## src/rtl/secuenciador_sel_4.sv

```systemverilog
`default_nettype none
// ----------------------------------------------------------------------------
// secuenciador_sel_4 - round-robin select/settle/valid sequencer for a 4:1 mux
// Optional handshake counter via SECUENCIADOR_CONTADOR_EN. Rev 1.0
// ----------------------------------------------------------------------------
module secuenciador_sel_4 #(
  parameter int DW = 8
) (
  input  logic          i_clk,
  input  logic          i_rst_n,
  input  logic          i_enable,
  input  logic [3:0]    i_req,
  input  logic [DW-1:0] i_dwell,
  input  logic          i_ready,
  output logic [1:0]    o_sel,
  output logic [3:0]    o_grant,
  output logic          o_valid,
  output logic          o_busy
`ifdef SECUENCIADOR_CONTADOR_EN
  ,
  output logic [15:0]   o_cnt_tx
`endif
);

  typedef enum logic [1:0] {
    IDLE  = 2'd0,
    ARB   = 2'd1,
    HOLD  = 2'd2,
    VALID = 2'd3
  } state_t;

  state_t        state, state_nxt;
  logic [1:0]    last, last_nxt;
  logic [1:0]    sel_nxt;
  logic [3:0]    grant_nxt;
  logic          valid_nxt;
  logic [DW-1:0] cnt, cnt_nxt;
  logic          found;
  logic [1:0]    winner;
  logic [1:0]    idx;
  logic          handshake;
  logic          more_work;

  assign handshake = (state == VALID) & o_valid & i_ready;
  assign more_work = i_enable & (|i_req);
  assign o_busy    = (state != IDLE);

  // Search starts one past the last served channel and wraps ascending.
  always_comb begin
    found  = 1'b0;
    winner = last;
    idx    = 2'd0;
    for (int k = 1; k <= 4; k++) begin
      idx = last + 2'(k);
      if (!found && i_req[idx]) begin
        found  = 1'b1;
        winner = idx;
      end
    end
  end

  always_comb begin
    state_nxt = state;
    last_nxt  = last;
    sel_nxt   = o_sel;
    grant_nxt = o_grant;
    valid_nxt = o_valid;
    cnt_nxt   = cnt;
    case (state)
      IDLE: begin
        if (more_work) state_nxt = ARB;
      end
      ARB: begin
        if (found) begin
          sel_nxt   = winner;
          grant_nxt = 4'(1) << winner;
          cnt_nxt   = i_dwell;
          state_nxt = HOLD;
        end else begin
          grant_nxt = 4'd0;
          state_nxt = IDLE;
        end
      end
      HOLD: begin
        if (cnt == '0) state_nxt = VALID;
        else           cnt_nxt   = cnt - 1'b1;
      end
      VALID: begin
        // First VALID cycle raises the strobe; the handshake is then awaited.
        if (!o_valid) begin
          valid_nxt = 1'b1;
        end else if (i_ready) begin
          valid_nxt = 1'b0;
          last_nxt  = o_sel;
          if (more_work) begin
            state_nxt = ARB;
          end else begin
            grant_nxt = 4'd0;
            state_nxt = IDLE;
          end
        end
      end
      default: state_nxt = IDLE;
    endcase
  end

  always_ff @(posedge i_clk or negedge i_rst_n) begin
    if (!i_rst_n) begin
      state   <= IDLE;
      last    <= 2'd3;
      o_sel   <= 2'd0;
      o_grant <= 4'd0;
      o_valid <= 1'b0;
      cnt     <= '0;
    end else begin
      state   <= state_nxt;
      last    <= last_nxt;
      o_sel   <= sel_nxt;
      o_grant <= grant_nxt;
      o_valid <= valid_nxt;
      cnt     <= cnt_nxt;
    end
  end

`ifdef SECUENCIADOR_CONTADOR_EN
  logic [15:0] cnt_tx;

  always_ff @(posedge i_clk or negedge i_rst_n) begin
    if (!i_rst_n)                            cnt_tx <= 16'd0;
    else if (handshake && cnt_tx != 16'hFFFF) cnt_tx <= cnt_tx + 16'd1;
  end

  assign o_cnt_tx = cnt_tx;
`endif

endmodule
`default_nettype wire

```

## config.mk

```make
export PLATFORM = asap7
export DESIGN_NAME = secuenciador_sel_4
export DESIGN_NICKNAME = d
export VERILOG_FILES = /design/src/rtl/secuenciador_sel_4.sv
export SDC_FILE = /design/constraint.sdc
export NUM_CORES = 1
export LEC_CHECK = 0
export ABC_AREA = 1
export BUFFER_PORTS_ARGS = -buffer_cell BUFx4_ASAP7_75t_R
export CAP_MARGIN = 10
export CELL_PAD_IN_SITES_DETAIL_PLACEMENT = 1
export CELL_PAD_IN_SITES_GLOBAL_PLACEMENT = 1
export CORE_MARGIN = 1
export CORE_UTILIZATION = 37
export CORNER = TC
export DETAILED_ROUTE_END_ITERATION = 8
export PLACE_DENSITY = 0.72
export SETUP_SLACK_MARGIN = 2.0
export SLEW_MARGIN = 5
export SYNTH_ARGS = -nofsm -noshare
export SYNTH_HDL_FRONTEND = slang
export SYNTH_SLANG_ARGS = --single-unit
```

## constraint.sdc

```tcl
# times in ps, capacitances in fF
create_clock -name i_clk -period 290 [get_ports i_clk]
set_input_delay 29 -clock i_clk [delete_from_list [all_inputs] [get_ports i_clk]]
set_output_delay 29 -clock i_clk [all_outputs]
set_load 3 [all_outputs]
```

Word level (Yosys, flattened, before mapping)
Cells that the tools add are included.
{"block": "totals", "regBits": 19, "input_bits": 16, "output_inout_bits": 8, "word_cells": 76}
{"block": "op_classes", "n_addsub": 4, "magnitude_cmp": 4, "n_eq_ne": 10, "n_shift": 1, "mux": 33, "n_bitwise": 1, "reduce_logical": 17}
{"operator": "2-to-1 mux 2 bit", "n": 9}
{"operator": "2-to-1 mux 4 bit", "n": 4}
{"operator": "2-to-1 mux 8 bit", "n": 2}
{"operator": "one-hot mux 8 bit (2 select lines)", "n": 1}
{"operator": "inequality test 2 bit, second input constant", "n": 7}
{"operator": "less-than comparator 2 x 3 -> 1 bit, second input constant", "n": 4}
{"operator": "2-to-1 mux 1 bit", "n": 11}
{"operator": "binary-select mux 1 bit (select 2 bit)", "n": 4}
{"operator": "zero test 8 bit", "n": 1}
{"operator": "one-hot mux 2 bit (4 select lines)", "n": 1}
{"operator": "one-hot mux 4 bit (2 select lines)", "n": 1}
{"operator": "AND reduction 4 bit", "n": 2}
{"operator": "subtractor 8 x 1 -> 8 bit, second input constant", "n": 1}
{"operator": "AND reduction 3 bit", "n": 2}
{"operator": "nonzero test 2 bit", "n": 3}
{"operator": "adder 2 bit, second input constant", "n": 2}
{"operator": "== test 2 bit, second input constant", "n": 2}
{"operator": "OR reduction 4 bit", "n": 1}
{"operator": "<< shifter 1 x 2 -> 4 bit, first input constant", "n": 1}
{"operator": "logical AND 1 bit", "n": 3}
{"operator": "zero test 1 bit", "n": 3}
{"operator": "adder 2 x 1 -> 2 bit, second input constant", "n": 1}
{"operator": "== test 2 x 1 -> 1 bit, second input constant", "n": 1}
{"operator": "zero test 2 bit", "n": 1}
{"operator": "other kinds (2)", "n": 2}

Logic depth before layout (Yosys ltp)
Gate-level depths: netlist (run 1).
{"block": "depth", "ltp_word": 16, "mapped_depth": 11, "depth_no_buf": 9}

Worst setup path after synthesis (run 1)
No wires, ideal clock.
{"block": "synth_timing", "path_kind": "register to register", "startpoint": "register last[0]", "endpoint": "register o_grant[0]", "setup_time_ps": 25.6, "arrival_ps": 261.7, "required_ps": 264.4, "path_slack_ps": 2.7, "path_stages_with_launch": 10, "n_path_buf": 2, "synth_period_minus_slack_ps": 287.3, "cell_sequence": "DFFASRHQNx1 -> BUFx12f -> BUFx12f -> XOR2x2 -> OAI21x1 -> NAND2x2 -> AOI21x1 -> NOR2x1 -> OAI21x1 -> OAI21x1"}
{"block": "synth_between", "elab_chain_len": 16, "word_cells_on_any_way": 28, "cone_classes": "3 x add/sub; 1 x shift; 18 x mux; 6 x reduce/logical"}
{"item": "start, declared", "line_no": "33", "rtl": "logic [1:0] last, last_nxt;"}
{"item": "start signal, assigned", "line_no": "117", "rtl": "last <= last_nxt;"}
{"item": "adder 2 x 1 -> 2 bit", "line_no": "54", "rtl": "idx = last + 2'(k);"}
{"item": "binary-select mux 1 bit (select 2 bit)", "line_no": "55", "rtl": "if (!found && i_req[idx]) begin"}
{"item": "2-to-1 mux 1 bit (not written as such)", "line_no": "55"}
{"item": "2-to-1 mux 1 bit", "line_no": "55"}
{"item": "zero test 1 bit", "line_no": "55"}
{"item": "logical AND 1 bit", "line_no": "55"}
{"item": "2-to-1 mux 1 bit", "line_no": "55"}
{"item": "zero test 1 bit", "line_no": "55"}
{"item": "logical AND 1 bit", "line_no": "55"}
{"item": "2-to-1 mux 1 bit", "line_no": "55"}
{"item": "zero test 1 bit", "line_no": "55"}
{"item": "logical AND 1 bit", "line_no": "55"}
{"item": "2-to-1 mux 2 bit", "line_no": "55"}
{"item": "<< shifter 1 x 2 -> 4 bit", "line_no": "76", "rtl": "grant_nxt = 4'(1) << winner;"}
{"item": "2-to-1 mux 4 bit (*)", "line_no": "74", "rtl": "if (found) begin"}
{"item": "one-hot mux 4 bit (2 select lines) (*)", "line_no": "69", "rtl": "case (state)"}
{"item": "end signal, assigned", "line_no": "119", "rtl": "o_grant <= grant_nxt;"}
{"item": "end, declared", "line_no": "16", "rtl": "output logic [3:0] o_grant,"}
Mark *: on every way between the ends. The rest lies on a longest branch, timed or not. The select of a mux whose other input is x is not followed.
A chain may end at the register's enable or synchronous reset.

Worst setup path after layout (run 1)
{"block": "layout_timing", "startpoint": "register last[0]", "endpoint": "register cnt[5]"}
{"block": "layout_between", "elab_chain_len": 15, "word_cells_on_any_way": 23, "cone_classes": "3 x add/sub; 1 x eq/ne; 12 x mux; 7 x reduce/logical"}
{"item": "adder 2 x 1 -> 2 bit", "line_no": "54"}
{"item": "binary-select mux 1 bit (select 2 bit)", "line_no": "55"}
{"item": "2-to-1 mux 1 bit (not written as such)", "line_no": "55"}
{"item": "2-to-1 mux 1 bit", "line_no": "55"}
{"item": "zero test 1 bit", "line_no": "55"}
{"item": "logical AND 1 bit", "line_no": "55"}
{"item": "2-to-1 mux 1 bit", "line_no": "55"}
{"item": "zero test 1 bit", "line_no": "55"}
{"item": "logical AND 1 bit", "line_no": "55"}
{"item": "2-to-1 mux 1 bit", "line_no": "55"}
{"item": "zero test 1 bit", "line_no": "55"}
{"item": "logical AND 1 bit", "line_no": "55"}
{"item": "2-to-1 mux 1 bit (*)", "line_no": "55"}
{"item": "inequality test 2 bit (no line) (*)"}
{"item": "AND reduction 3 bit (no line) (*)"}
{"item": "end signal, assigned", "line_no": "121", "rtl": "cnt <= cnt_nxt;"}
{"item": "end, declared", "line_no": "37", "rtl": "logic [DW-1:0] cnt, cnt_nxt;"}
Marked as above.

==> results of run 1 <==
[synth_stat cells]
| master | number | area (um2) |
|---|---|---|
| AND2x2 | 8 | 0.700 |
| AND2x4 | 1 | 0.146 |
| AND3x1 | 1 | 0.0875 |
| AND4x1 | 2 | 0.204 |
| AO21x1 | 15 | 1.31 |
| AO21x2 | 1 | 0.102 |
| AOI211x1 | 1 | 0.175 |
| AOI21x1 | 8 | 0.933 |
| BUFx12f | 2 | 0.525 |
| BUFx2 | 2 | 0.146 |
| BUFx6f | 1 | 0.146 |
| DFFASRHQNx1 | 19 | 7.20 |
| INVx1 | 30 | 1.31 |
| INVx4 | 1 | 0.0875 |
| NAND2x1 | 36 | 3.15 |
| NAND2x2 | 2 | 0.292 |
| NAND3x1 | 3 | 0.481 |
| NOR2x1 | 20 | 1.75 |
| NOR2x2 | 1 | 0.146 |
| NOR3x1 | 1 | 0.160 |
| OA21x2 | 7 | 0.714 |
| OAI21x1 | 19 | 2.22 |
| OAI22x1 | 1 | 0.146 |
| OR3x1 | 2 | 0.175 |
| OR4x1 | 1 | 0.102 |
| TIEHIx1 | 1 | 0.0437 |
| XNOR2x2 | 1 | 0.160 |
| XOR2x2 | 4 | 0.642 |
[registers in the layout (all words and copies together) (netlist names)]
signal   flops
cnt          8
last         2
o_grant      4
o_sel        2
o_valid      1
state        2
[where the power goes]
group          total [mW]  leakage (nW)  internal (mW)  switching, mW
Combinational       0.646          17.7          0.288          0.358
Clock              0.0512         0.512         0.0251         0.0261
Sequential          0.162          3.27          0.131         0.0306
Total               0.859          21.4          0.444          0.415
[metal layers]
metal / up-vias / share of wire
M7: - / 0
M6: 0 / 0
M5: 0 / 0.026
M4: 13 / 0.067
M3: 60 / 0.47
M2: 915 / 0.44
M1: 712 / -
[worst reg2reg max path: stages, from the launching register on]
cell         delay, ps
DFFASRHQNx1         76
BUFx6f              31
BUFx6f              20
OAI21x1             21
NOR2x2              22
NAND2x2             19
NAND2x2             16
AND2x6              35
NAND2x2             14
OA21x2              23
[path summary, 6_finish.rpt]
| path | start | end | slack, ps | cells after the start |
|---|---|---|---|---|
| min reg2reg | o_sel[1] | last[1] | 69 | 2 |
| max reg2reg | last[0] | cnt[5] | 2 | 9 |
| max | last[0] | cnt[5] | 2 | 9 |
| max in group asynchronous | i_rst_n | o_sel[1] | 207 | 5 |
| min in group asynchronous | i_rst_n | last[0] | 17 | 4 |
| min | i_dwell[7] | cnt[7] | 7 | 3 |
[through the flow]
stage,util,total power [mW]
floorplan,-,0.664
global placement,0.454,0.728
detailed placement,0.454,0.733
CTS,0.484,0.835
global route,0.496,0.897
finish,0.496,0.859
[layout make-up]
type	instances	area [um2]	area share
Sequential cell	19	7.20	0.235
Tap cell	58	1.69	0.0552
Multi-Input combinational cell	136	14.6	0.475
Timing Repair Buffer	46	4.48	0.146
Clock buffer	4	0.423	0.0138
Inverter	31	1.44	0.0471
Tie cell	19	0.831	0.0271
[timing repair]
action                                  CTS  global route
resized for setup                         9             6
endpoints found under the setup margin   14            12
hold endpoints to repair                 19             2
pin swaps                                 8             9
gates cloned                              2             0
setup buffers                             5             5
hold buffers                              3             1
[logic make-up after synthesis]
logic type,synth area share
AO/OA/AOI/OAI,0.241
XOR/XNOR,0.0345
buffers and inverters,0.0953
flip-flops,0.310
other,0.00188
AND/OR/NAND/NOR,0.318
==> flow_summary.rst, run 1 <==
.. list-table::
   :header-rows: 1

   * - Metric
     - Value
   * - Result of the run
     - complete, no violations
   * - Deepest level of the CTS H-tree
     - 1
   * - DRC viols
     - 0
   * - Placement Cell Area
     - 28.0 um2
   * - Highest attainable clock frequency
     - 3.47 GHz
   * - Via count of the first global-routing pass
     - 1,744
   * - Last weighted congestion value of the routability-driven placer
     - 0.532
   * - Grt M4 use
     - 0.0145
   * - Detail Placement HPWL
     - between 300 and 400 um
   * - Total number of clock tree sinks
     - 19
   * - Worst Setup Start Kind
     - flip-flop
   * - Pwr Density
     - 28,100 mW/mm2
   * - Distinct cells, synth
     - 28
   * - Setup slack at placement
     - -10.1 ps
   * - Maximum number of pins on one net before global-route repair
     - 18
   * - Arrival time of the worst setup path
     - roughly 320 ps
   * - Leakage power summed over all cells
     - 21.4 nW
   * - Worst EP required
     - 326 ps
   * - Relative slew slack
     - 0.757
   * - Top-level port count
     - 24
   * - Most frequent cell on the critical path
     - NAND2x2
   * - M2 layer usage reported by global route
     - 0.151
   * - Synth-to-layout area growth
     - 31.7%
   * - Least-Margin Pin Slew
     - 77.6 ps
   * - Hold Slack
     - approximately 6.7 ps
   * - Sum of negative setup slack
     - 0 ps
   * - Initial core utilization
     - 0.377
   * - Total count of hold-check failures in the final report
     - 0
   * - Slack of the critical path
     - between 1.5 and 2 ps
   * - Setup violation total in the final timing report
     - 0
   * - Number of buffers inserted by port buffering
     - 23
   * - Pre-antenna DRT Iters
     - 2
   * - GRT Residual Overflow
     - 0
   * - Buf+Inv Stages, Crit Path
     - 2
   * - Number of non-filler instances in the completed layout
     - 313
   * - Number of nets with antenna violations after routing
     - 0
   * - Most frequent standard cell in the layout excluding fill and tap cells
     - INVx1
   * - Fraction of layout instances using a drive strength above 1
     - 0.341
   * - Yosys reg bits
     - 19
   * - Worst IR drop on VDD
     - 4490 uV
   * - Min Tclk post-route
     - 288 ps
   * - DRC marker count from the first detailed-route iteration
     - 15
   * - Final Max Slew Viols
     - 0
   * - Gate count of the mapped netlist
     - roughly 190
   * - Kind of cell adding the most delay to the critical path
     - simple AND/OR/NAND/NOR gates
   * - Highest-utilization routing layer at the global route stage
     - M2
   * - Critical setup path kind
     - reg2reg
   * - M4 Routed Length
     - 31 um
   * - Type of destination of the critical path
     - flip-flop
   * - Critical Path Fanout Max
     - 8
   * - # fillers
     - 448
   * - Total clock buffers created by CTS
     - 3
   * - Die Span Y
     - 9.93 um
   * - Clock latency on the worst-skew pair
     - 48 ps
   * - Detail Route M3 WL
     - 217 um
   * - Placeable Area
     - 61.7 um2
   * - Cell with the biggest individual delay on the critical path
     - DFFASRHQNx1
   * - Routed wire length
     - 465 um
   * - Final instance area
     - 30.6 um2
   * - Total number of placement rows
     - 29
   * - Final Skew
     - 4.18 ps
   * - M3 usage
     - 0.120
   * - Vias per cell
     - 5.43
   * - Diode insertion count for antenna repair
     - 0
   * - Total global routing track utilization
     - 0.0621
   * - Detailed-routing wirelength on M2
     - 203 um
   * - Vias after detailed routing
     - 1,700
   * - Die area
     - just under 100 um2
   * - Clock tree from TritonCTS
     - done
   * - HP Class
     - in2reg
   * - Cell Count Post-Placement
     - 293
   * - Ys Warns
     - 1
   * - Leading cell types in the layout, fill and taps excluded
     - 29 x INVx1, 28 x NAND2x1, 23 x BUFx4
   * - Clk root buf
     - BUFx2
   * - Maximum number of buffers from clock root to sink
     - 2
   * - WL/cell
     - 1.49 um
   * - RSZ-0062 raised after global routing
     - yes
   * - Register area share after synthesis
     - 0.310
   * - Final period utilization
     - 0.994
   * - Post-synthesis instance area
     - about 23 um2
   * - Maximum cell stage delay along the critical path
     - 76 ps
   * - Total of max-cap violations
     - 0
   * - Wire length of the first global-routing pass
     - 786 um
   * - Chip Width
     - 9.93 um
   * - Cells traversed along the worst timing path
     - BUFx6f -> BUFx6f -> OAI21x1 -> NOR2x2 -> NAND2x2 -> NAND2x2 -> AND2x6 -> NAND2x2 -> OA21x2
   * - Final-stage net count
     - around 270
   * - Post-synthesis area per instance
     - 0.122 um2
   * - Clock input transition at the sequential cells of the worst setup and hold paths
     - 36 ps
Note: power is estimated with default switching activity, not from simulation.
==> run 2: changes to the inputs <==
- CORE_ASPECT_RATIO: not set -> 0.9
==> run 2 against run 1 <==
Effect of this change: combinational power is 3% higher; via count increased by 5.4%; power grew 0.37%; first-iteration DRC count increased to 3.3 times the previous value; final cell count is 0.32% higher; count of clock-buffer cells in the layout is the same; die area about the same; utilization up 0.86 points; critical path depth stayed put; sequential power about the same; maximum frequency shrank 0.49%; wire length grew 7.1%; critical path type unchanged; critical endpoint is now cnt[4]; highest routed layer unchanged.
==> flow_summary.rst, run 2 (synthesis results as in run 1) <==
.. list-table::
   :header-rows: 1

   * - Metric
     - Value
   * - Result of the run
     - complete, no violations (unchanged)
   * - Last weighted congestion value of the routability-driven placer
     - 0.544 (was 0.532)
   * - DRC viols
     - 0 (unchanged)
   * - Leakage power summed over all cells
     - 21.5 nW (was 21.4 nW)
   * - Relative contribution of combinational cells to total power
     - 0.772 (was 0.752)
   * - Portion of total power attributed to sequential cells
     - 0.184 (was 0.189)
   * - Highest-utilization routing layer at the global route stage
     - M2 (unchanged)
   * - Top reg by flops
     - cnt (unchanged)
   * - Clk root buf
     - BUFx2 (unchanged)
   * - Synth-to-layout area growth
     - 31.5% (was 31.7%)
   * - Die Span Y
     - 9.52 um (was 9.93 um)
   * - M3 usage
     - 0.124 (was 0.120)
   * - Vias after detailed routing
     - 1,791 (was 1,700)
   * - Final-stage net count
     - 277 (was 272)
   * - Clock tree from TritonCTS
     - done (unchanged)
   * - Initial core utilization
     - 0.384 (was 0.377)
   * - Highest attainable clock frequency
     - 3.45 GHz (was 3.47 GHz)
   * - Setup slack at placement
     - -3.54 ps (was -10.1 ps)
   * - Number of buffers inserted by port buffering
     - 23 (unchanged)
   * - Total number of clock tree sinks
     - 19 (unchanged)
   * - Grt M4 use
     - 0.0186 (was 0.0145)
   * - WL/cell
     - 1.59 um (was 1.49 um)
   * - Leading cell types in the layout, fill and taps excluded
     - 31 x NAND2x1, 29 x INVx1, 23 x BUFx4, 22 x BUFx3 (was 29 x INVx1, 28 x NAND2x1, 23 x BUFx4)
   * - Total number of placement rows
     - 27 (was 29)
   * - M2 layer usage reported by global route
     - 0.145 (was 0.151)
   * - Final instance area
     - 30.6 um2 (about the same)
   * - Power spent charging and discharging nets
     - 415 uW (about the same)
   * - Vias per cell
     - 5.70 (was 5.43)
   * - Hold Slack
     - 4.63 ps (was 6.69 ps)
   * - Switching power as a share of total power
     - 0.482 (was 0.483)
   * - Final Max Slew Viols
     - 0 (unchanged)
   * - Largest registers
     - cnt: 8 flops, o_grant: 4 flops (unchanged)
   * - Clock latency on the worst-skew pair
     - 47 ps (was 48 ps)
   * - Clk pwr share
     - 0.044 (was 0.060)
   * - Flip-flop count of the largest register, all copies and words added
     - 8 (unchanged)
   * - Critical Path Fanout Max
     - 8 (unchanged)
   * - Placement Cell Area
     - 28.1 um2 (was 28.0 um2)
   * - Top-level port count
     - 24 (unchanged)
   * - Least-Margin Pin Slew
     - 80.7 ps (was 77.6 ps)
   * - Worst Setup Start Kind
     - flip-flop (unchanged)
   * - Relative slew slack
     - 0.748 (was 0.757)
   * - Maximum number of buffers from clock root to sink
     - 2 (unchanged)
   * - DRC marker count from the first detailed-route iteration
     - 50 (was 15)
   * - Total internal power
     - 447 uW (was 444 uW)
   * - Final period utilization
     - 0.999 (was 0.994)
   * - Deepest level of the CTS H-tree
     - 1 (unchanged)
   * - Clock input transition at the sequential cells of the worst setup and hold paths
     - 35 ps (was 36 ps)
   * - Setup violation total in the final timing report
     - 0 (unchanged)
   * - Wire length of the first global-routing pass
     - 779 um (was 786 um)
   * - Pwr Density
     - 28,200 mW/mm2 (was 28,100 mW/mm2)
   * - Total count of hold-check failures in the final report
     - 0 (unchanged)
   * - Share of the core filled with cells
     - 0.505 (was 0.496)
   * - Die area
     - 98.6 um2 (was 98.5 um2)
   * - Number of nets with antenna violations after routing
     - 0 (unchanged)
   * - Min Tclk post-route
     - 290 ps (was 288 ps)
   * - GRT Residual Overflow
     - 0 (unchanged)
   * - Via count of the first global-routing pass
     - 1,715 (was 1,744)
   * - Pre-antenna DRT Iters
     - 3 (was 2)
   * - HP Class
     - in2async (was in2reg)
   * - Diode insertion count for antenna repair
     - 0 (unchanged)
   * - Maximum number of pins on one net before global-route repair
     - 18 (unchanged)
   * - Arrival time of the worst setup path
     - 320 ps (was 324 ps)
   * - Critical setup path kind
     - reg2reg (unchanged)
   * - Total global routing track utilization
     - 0.0628 (was 0.0621)
   * - Total power of the final layout
     - 862 uW (was 859 uW)
   * - Routed wire length
     - 498 um (was 465 um)
   * - Slack of the critical path
     - 0.314 ps (was 1.73 ps)
   * - Placeable Area
     - 60.6 um2 (was 61.7 um2)
   * - Cell Count Post-Placement
     - 291 (was 293)
   * - Total of max-cap violations
     - 0 (unchanged)
   * - Type of destination of the critical path
     - flip-flop (unchanged)
   * - Detail Placement HPWL
     - 373 um (was 359 um)
   * - Total clock buffers created by CTS
     - 3 (unchanged)
   * - RSZ-0062 raised after global routing
     - yes (unchanged)
   * - Chip Width
     - 10.4 um (was 9.93 um)
   * - Sum of negative setup slack
     - 0 ps (unchanged)
   * - Worst IR drop on VDD
     - 4390 uV (was 4490 uV)
   * - Final Skew
     - 5.24 ps (was 4.18 ps)
   * - Most frequent standard cell in the layout excluding fill and tap cells
     - NAND2x1 (was INVx1)
   * - Worst EP required
     - 320 ps (was 326 ps)
   * - Fraction of layout instances using a drive strength above 1
     - 0.342 (was 0.341)
   * - Number of non-filler instances in the completed layout
     - 314 (was 313)
-- run 2: changes by cell type in the layout (fill, tap and decap cells not counted), sizes merged --
cell | previous run | this run
BUF | 50 | 55
-- run 2: power by group through the flow --
| stage | clock (mW) | combinational (mW) | sequential (mW) |
|---|---|---|---|
| CTS | 0.0397 | 0.638 | 0.159 |
| finish | 0.0382 | 0.665 | 0.159 |
| floorplan | 0 | 0.507 | 0.157 |
| global placement | 0 | 0.577 | 0.160 |
| detailed placement | 0 | 0.582 | 0.161 |
| global route | 0.0414 | 0.697 | 0.161 |
-- run 2: final timing paths --
kind                              end  cells past startpoint       start  slack, ps
setup / recovery               cnt[4]                      9     last[0]        0.3
hold / removal                last[0]                      3     i_rst_n          5
setup reg to reg               cnt[4]                      9     last[0]        0.3
hold reg to reg            o_grant[2]                      3  o_grant[2]         70
max in group asynchronous  o_grant[2]                      4     i_rst_n        218
min in group i_clk             cnt[7]                      3  i_dwell[7]          9
-- run 2: cell type report --
class,instances,area (um2)
multi-input combinational,136,14.3
sequential,19,7.20
timing repair buffer,51,4.93
inverter,31,1.44
tie,19,0.831
tap,54,1.57
fill,449,30.0
clock buffer,4,0.292
-- run 2: metal layers --
layer	wire length [um]	vias up
M5	16	0
M2	212	999
M1	-	722
M7	0	-
M4	23	19
M3	245	51
M6	0	0
-- run 2: critical path, stage by stage (launching register included) --
cell         delay [ps]
DFFASRHQNx1          76
BUFx6f               31
BUFx6f               20
OAI21x1              20
NOR2x2               22
NAND2x2              20
NAND2x2              14
AND2x6               30
NAND2x1              12
OA21x2               23
-- run 2: repair_timing --
action | 4_1_cts | 5_1_grt
hold endpoints to repair | 19 | 0
hold buffers | 3 | 0
gates cloned | 2 | 0
gates resized for setup | 6 | 7
pin swaps | 9 | 14
setup buffers | 9 | 5
setup endpoints to repair | 8 | 12
==> run 3: changes to the inputs <==
- MAX_ROUTING_LAYER: not set -> M5
- SLEW_MARGIN: 5 -> 20
==> run 3 against run 2 <==
Effect of this change: the run now ends with setup timing unresolved; first-iteration DRC count shrank 32%; power is essentially flat; register-to-register slack lost 4 ps; sequential power is essentially flat; maximum frequency shrank 1.4%.
==> flow_summary.rst, run 3 (synthesis results as in run 1) <==
.. list-table::
   :header-rows: 1

   * - Metric
     - Value
   * - Relative contribution of combinational cells to total power
     - 0.770 (was 0.772)
   * - Last weighted congestion value of the routability-driven placer
     - 0.565 (was 0.544)
   * - DRC viols
     - 0 (unchanged)
   * - Die area
     - 98.6 um2 (unchanged)
   * - Area of the multi-input gates
     - 14.4 um2 (was 14.3 um2)
   * - Wire length of the first global-routing pass
     - 797 um (was 779 um)
   * - Die Span Y
     - 9.52 um (unchanged)
   * - Clock latency on the worst-skew pair
     - 46 ps (was 47 ps)
   * - Clk pwr share
     - 0.044 (about the same)
   * - Pwr Density
     - 28,300 mW/mm2 (was 28,200 mW/mm2)
   * - Chip Width
     - 10.4 um (unchanged)
   * - Detailed-routing wirelength on M2
     - 212 um (unchanged)
   * - Total number of placement rows
     - 27 (unchanged)
   * - Minimum setup slack among reg-to-reg paths
     - -4 ps (was 0.3 ps)
   * - RSZ-0062 raised after global routing
     - yes (unchanged)
   * - Top reg by flops
     - cnt (unchanged)
   * - Clock tree from TritonCTS
     - done (unchanged)
   * - Vias per cell
     - 5.80 (was 5.70)
   * - Slack of the critical path
     - -3.73 ps (was 0.314 ps)
   * - Relative slew slack
     - 0.758 (was 0.748)
   * - Total clock buffers created by CTS
     - 3 (unchanged)
   * - Switching power as a share of total power
     - 0.484 (was 0.482)
   * - Detail Placement HPWL
     - 370 um (was 373 um)
   * - Total of max-cap violations
     - 0 (unchanged)
   * - Most frequent standard cell in the layout excluding fill and tap cells
     - INVx1 (was NAND2x1)
   * - # fillers
     - 442 (was 449)
   * - Failing checks
     - setup timing
   * - Type of destination of the critical path
     - flip-flop (unchanged)
   * - Total global routing track utilization
     - 0.0821 (was 0.0628)
   * - Initial core utilization
     - 0.384 (unchanged)
   * - Number of non-filler instances in the completed layout
     - 310 (was 314)
   * - Number of buffers inserted by port buffering
     - 23 (unchanged)
   * - Detail Route M3 WL
     - 246 um (was 245 um)
   * - Critical path depth in cells
     - 9 (unchanged)
   * - Critical setup path kind
     - reg2reg (unchanged)
   * - M4 Routed Length
     - 20 um (was 23 um)
   * - Cell Count Post-Placement
     - 291 (unchanged)
   * - Cell with the biggest individual delay on the critical path
     - DFFASRHQNx1 (unchanged)
   * - Worst EP required
     - 318 ps (was 320 ps)
   * - Setup violation total in the final timing report
     - 3 (was 0)
   * - GRT Residual Overflow
     - 0 (unchanged)
   * - Min Tclk post-route
     - 294 ps (was 290 ps)
   * - Final period utilization
     - 1.01 (was 0.999)
   * - Register area
     - 7.20 um2 (unchanged)
   * - Result of the run
     - finished with violations (was complete, no violations)
   * - Flip-flop count of the largest register, all copies and words added
     - 8 (unchanged)
   * - Leakage power summed over all cells
     - 21.4 nW (was 21.5 nW)
   * - Power spent charging and discharging nets
     - 417 uW (was 415 uW)
   * - Kind of cell adding the most delay to the critical path
     - flip-flops (was simple AND/OR/NAND/NOR gates)
   * - Buf+Inv Stages, Crit Path
     - 2 (unchanged)
   * - HP Class
     - in2async (unchanged)
   * - Sum of negative setup slack
     - -9.39 ps (was 0 ps)
   * - Clock input transition at the sequential cells of the worst setup and hold paths
     - 34 ps (was 35 ps)
   * - Total number of clock tree sinks
     - 19 (unchanged)
   * - WL/cell
     - 1.58 um (was 1.59 um)
   * - Final-stage net count
     - 273 (was 277)
   * - Number of nets with antenna violations after routing
     - 0 (unchanged)
   * - Crit Reg-Reg Startpoint
     - last[0] (unchanged)
   * - Cells traversed along the worst timing path
     - BUFx6f -> BUFx6f -> XNOR2x2 -> OAI21x1 -> NAND2x2 -> AOI21x1 -> NOR2x1 -> OAI21x1 -> OAI21x1 (was BUFx6f -> BUFx6f -> OAI21x1 -> NOR2x2 -> NAND2x2 -> NAND2x2 -> AND2x6 -> NAND2x1 -> OA21x2)
   * - Total internal power
     - 445 uW (was 447 uW)
   * - Clk root buf
     - BUFx2 (unchanged)
   * - Fraction of layout instances using a drive strength above 1
     - 0.336 (was 0.342)
   * - Total count of hold-check failures in the final report
     - 0 (unchanged)
   * - Routed wire length
     - 491 um (was 498 um)
   * - Cells on worst reg2reg path
     - 9 (unchanged)
   * - DRC marker count from the first detailed-route iteration
     - 34 (was 50)
   * - Final Max Slew Viols
     - 0 (unchanged)
   * - Least-Margin Pin Slew
     - 77.3 ps (was 80.7 ps)
   * - Top-level port count
     - 24 (unchanged)
   * - Worst Setup Start Kind
     - flip-flop (unchanged)
   * - Vias after detailed routing
     - 1,797 (was 1,791)
   * - Maximum cell stage delay along the critical path
     - 75 ps (was 76 ps)
   * - Reg-to-reg endpoint
     - o_grant[2] (was cnt[4])
   * - Largest registers
     - cnt: 8 flops, o_grant: 4 flops (unchanged)
   * - Placeable Area
     - 60.6 um2 (unchanged)
   * - Most frequent cell on the critical path
     - OAI21x1
   * - Worst IR drop on VDD
     - 4980 uV (was 4390 uV)
   * - Via count of the first global-routing pass
     - 1,736 (was 1,715)
   * - Final Skew
     - 4.10 ps (was 5.24 ps)
   * - Leading cell types in the layout, fill and taps excluded
     - 30 x INVx1, 28 x NAND2x1, 23 x BUFx4, 20 x NOR2x1 (was 31 x NAND2x1, 29 x INVx1, 23 x BUFx4, 22 x BUFx3)
   * - Arrival time of the worst setup path
     - 322 ps (was 320 ps)
   * - Portion of total power attributed to sequential cells
     - 0.186 (was 0.184)
   * - Topmost layer with routed signal wires
     - M5 (unchanged)
   * - Pre-antenna DRT Iters
     - 2 (was 3)
   * - Critical Path Fanout Max
     - 6 (was 8)
   * - Synth-to-layout area growth
     - 31.0% (was 31.5%)
   * - Maximum number of pins on one net before global-route repair
     - 18 (unchanged)
   * - Highest attainable clock frequency
     - 3.40 GHz (was 3.45 GHz)
   * - Deepest level of the CTS H-tree
     - 1 (unchanged)
   * - Maximum number of buffers from clock root to sink
     - 2 (unchanged)
   * - Diode insertion count for antenna repair
     - 0 (unchanged)
## run 3: cell types whose count changed in the layout (fill, tap and decap cells not counted)
cell,previous run,this run
NAND2x2,7,10
BUFx3,22,16
INVx2,1,0
NAND2x1,31,28
INVx1,29,30
NOR2x2,2,1
BUFx6f,3,5
NOR2x1,19,20
## run 3: worst max path at each step
stage,from,to
2_1_floorplan,last[0],o_grant[0]
3_3_place_gp,last[0],o_grant[0]
3_5_place_dp,last[0],cnt[4]
4_1_cts,last[0],o_grant[2]
5_1_grt,last[0],o_grant[2]
6_report,last[0],o_grant[2]
## run 3: metal layers
metal | GRT usage | vias to the layer above
M4 | 0.0182 | 19
M2 | 0.146 | 1008
M5 | 0.0127 | 0
M7 | - | -
M3 | 0.129 | 56
M1 | - | 714
M6 | - | 0
## run 3: power groups by stage
stage / clock network (mW) / registers (mW) / logic, mW
6_report: 0.0380 / 0.160 / 0.664
5_1_grt: 0.0414 / 0.163 / 0.695
4_1_cts: 0.0390 / 0.159 / 0.625
3_5_place_dp: 0 / 0.161 / 0.582
3_3_place_gp: 0 / 0.160 / 0.577
2_1_floorplan: 0 / 0.157 / 0.507
## run 3: what timing repair did
action	CTS	global route
setup endpoints to repair	8	15
hold endpoints to repair	19	0
hold buffers	3	0
setup buffers	6	4
gates cloned	2	0
pin swaps	8	19
resized for setup	3	12
## run 3: worst register-to-register path, stage delays in order (launching register included)
cell         delay, ps
DFFASRHQNx1         75
BUFx6f              31
BUFx6f              21
XNOR2x2             33
OAI21x1             17
NAND2x2             23
AOI21x1             20
NOR2x1              21
OAI21x1             19
OAI21x1             17
## run 3: through the flow
stage | instance area [um2] | worst slack, ps | util | total power [mW] | hold WS, ps
after global placement | 28.1 | 0.243 | 0.463 | 0.737 | 39.6
final | 30.5 | -3.73 | 0.502 | 0.862 | 5.09
after CTS | 29.5 | -2.81 | 0.487 | 0.823 | 2.88
after floorplan | 24.0 | 2.67 | - | 0.664 | 2.33
after global routing | 30.5 | -12.0 | 0.502 | 0.900 | 1.72
after detailed placement | 28.1 | -2.76 | 0.463 | 0.743 | 39.6
## run 3: area by class of cell
cell class / instances / area share
tie: 19 / 0.0273
multi-input combinational: 136 / 0.474
timing repair buffer: 47 / 0.154
inverter: 31 / 0.0469
tap: 54 / 0.0517
clock buffer: 4 / 0.00957
sequential: 19 / 0.236
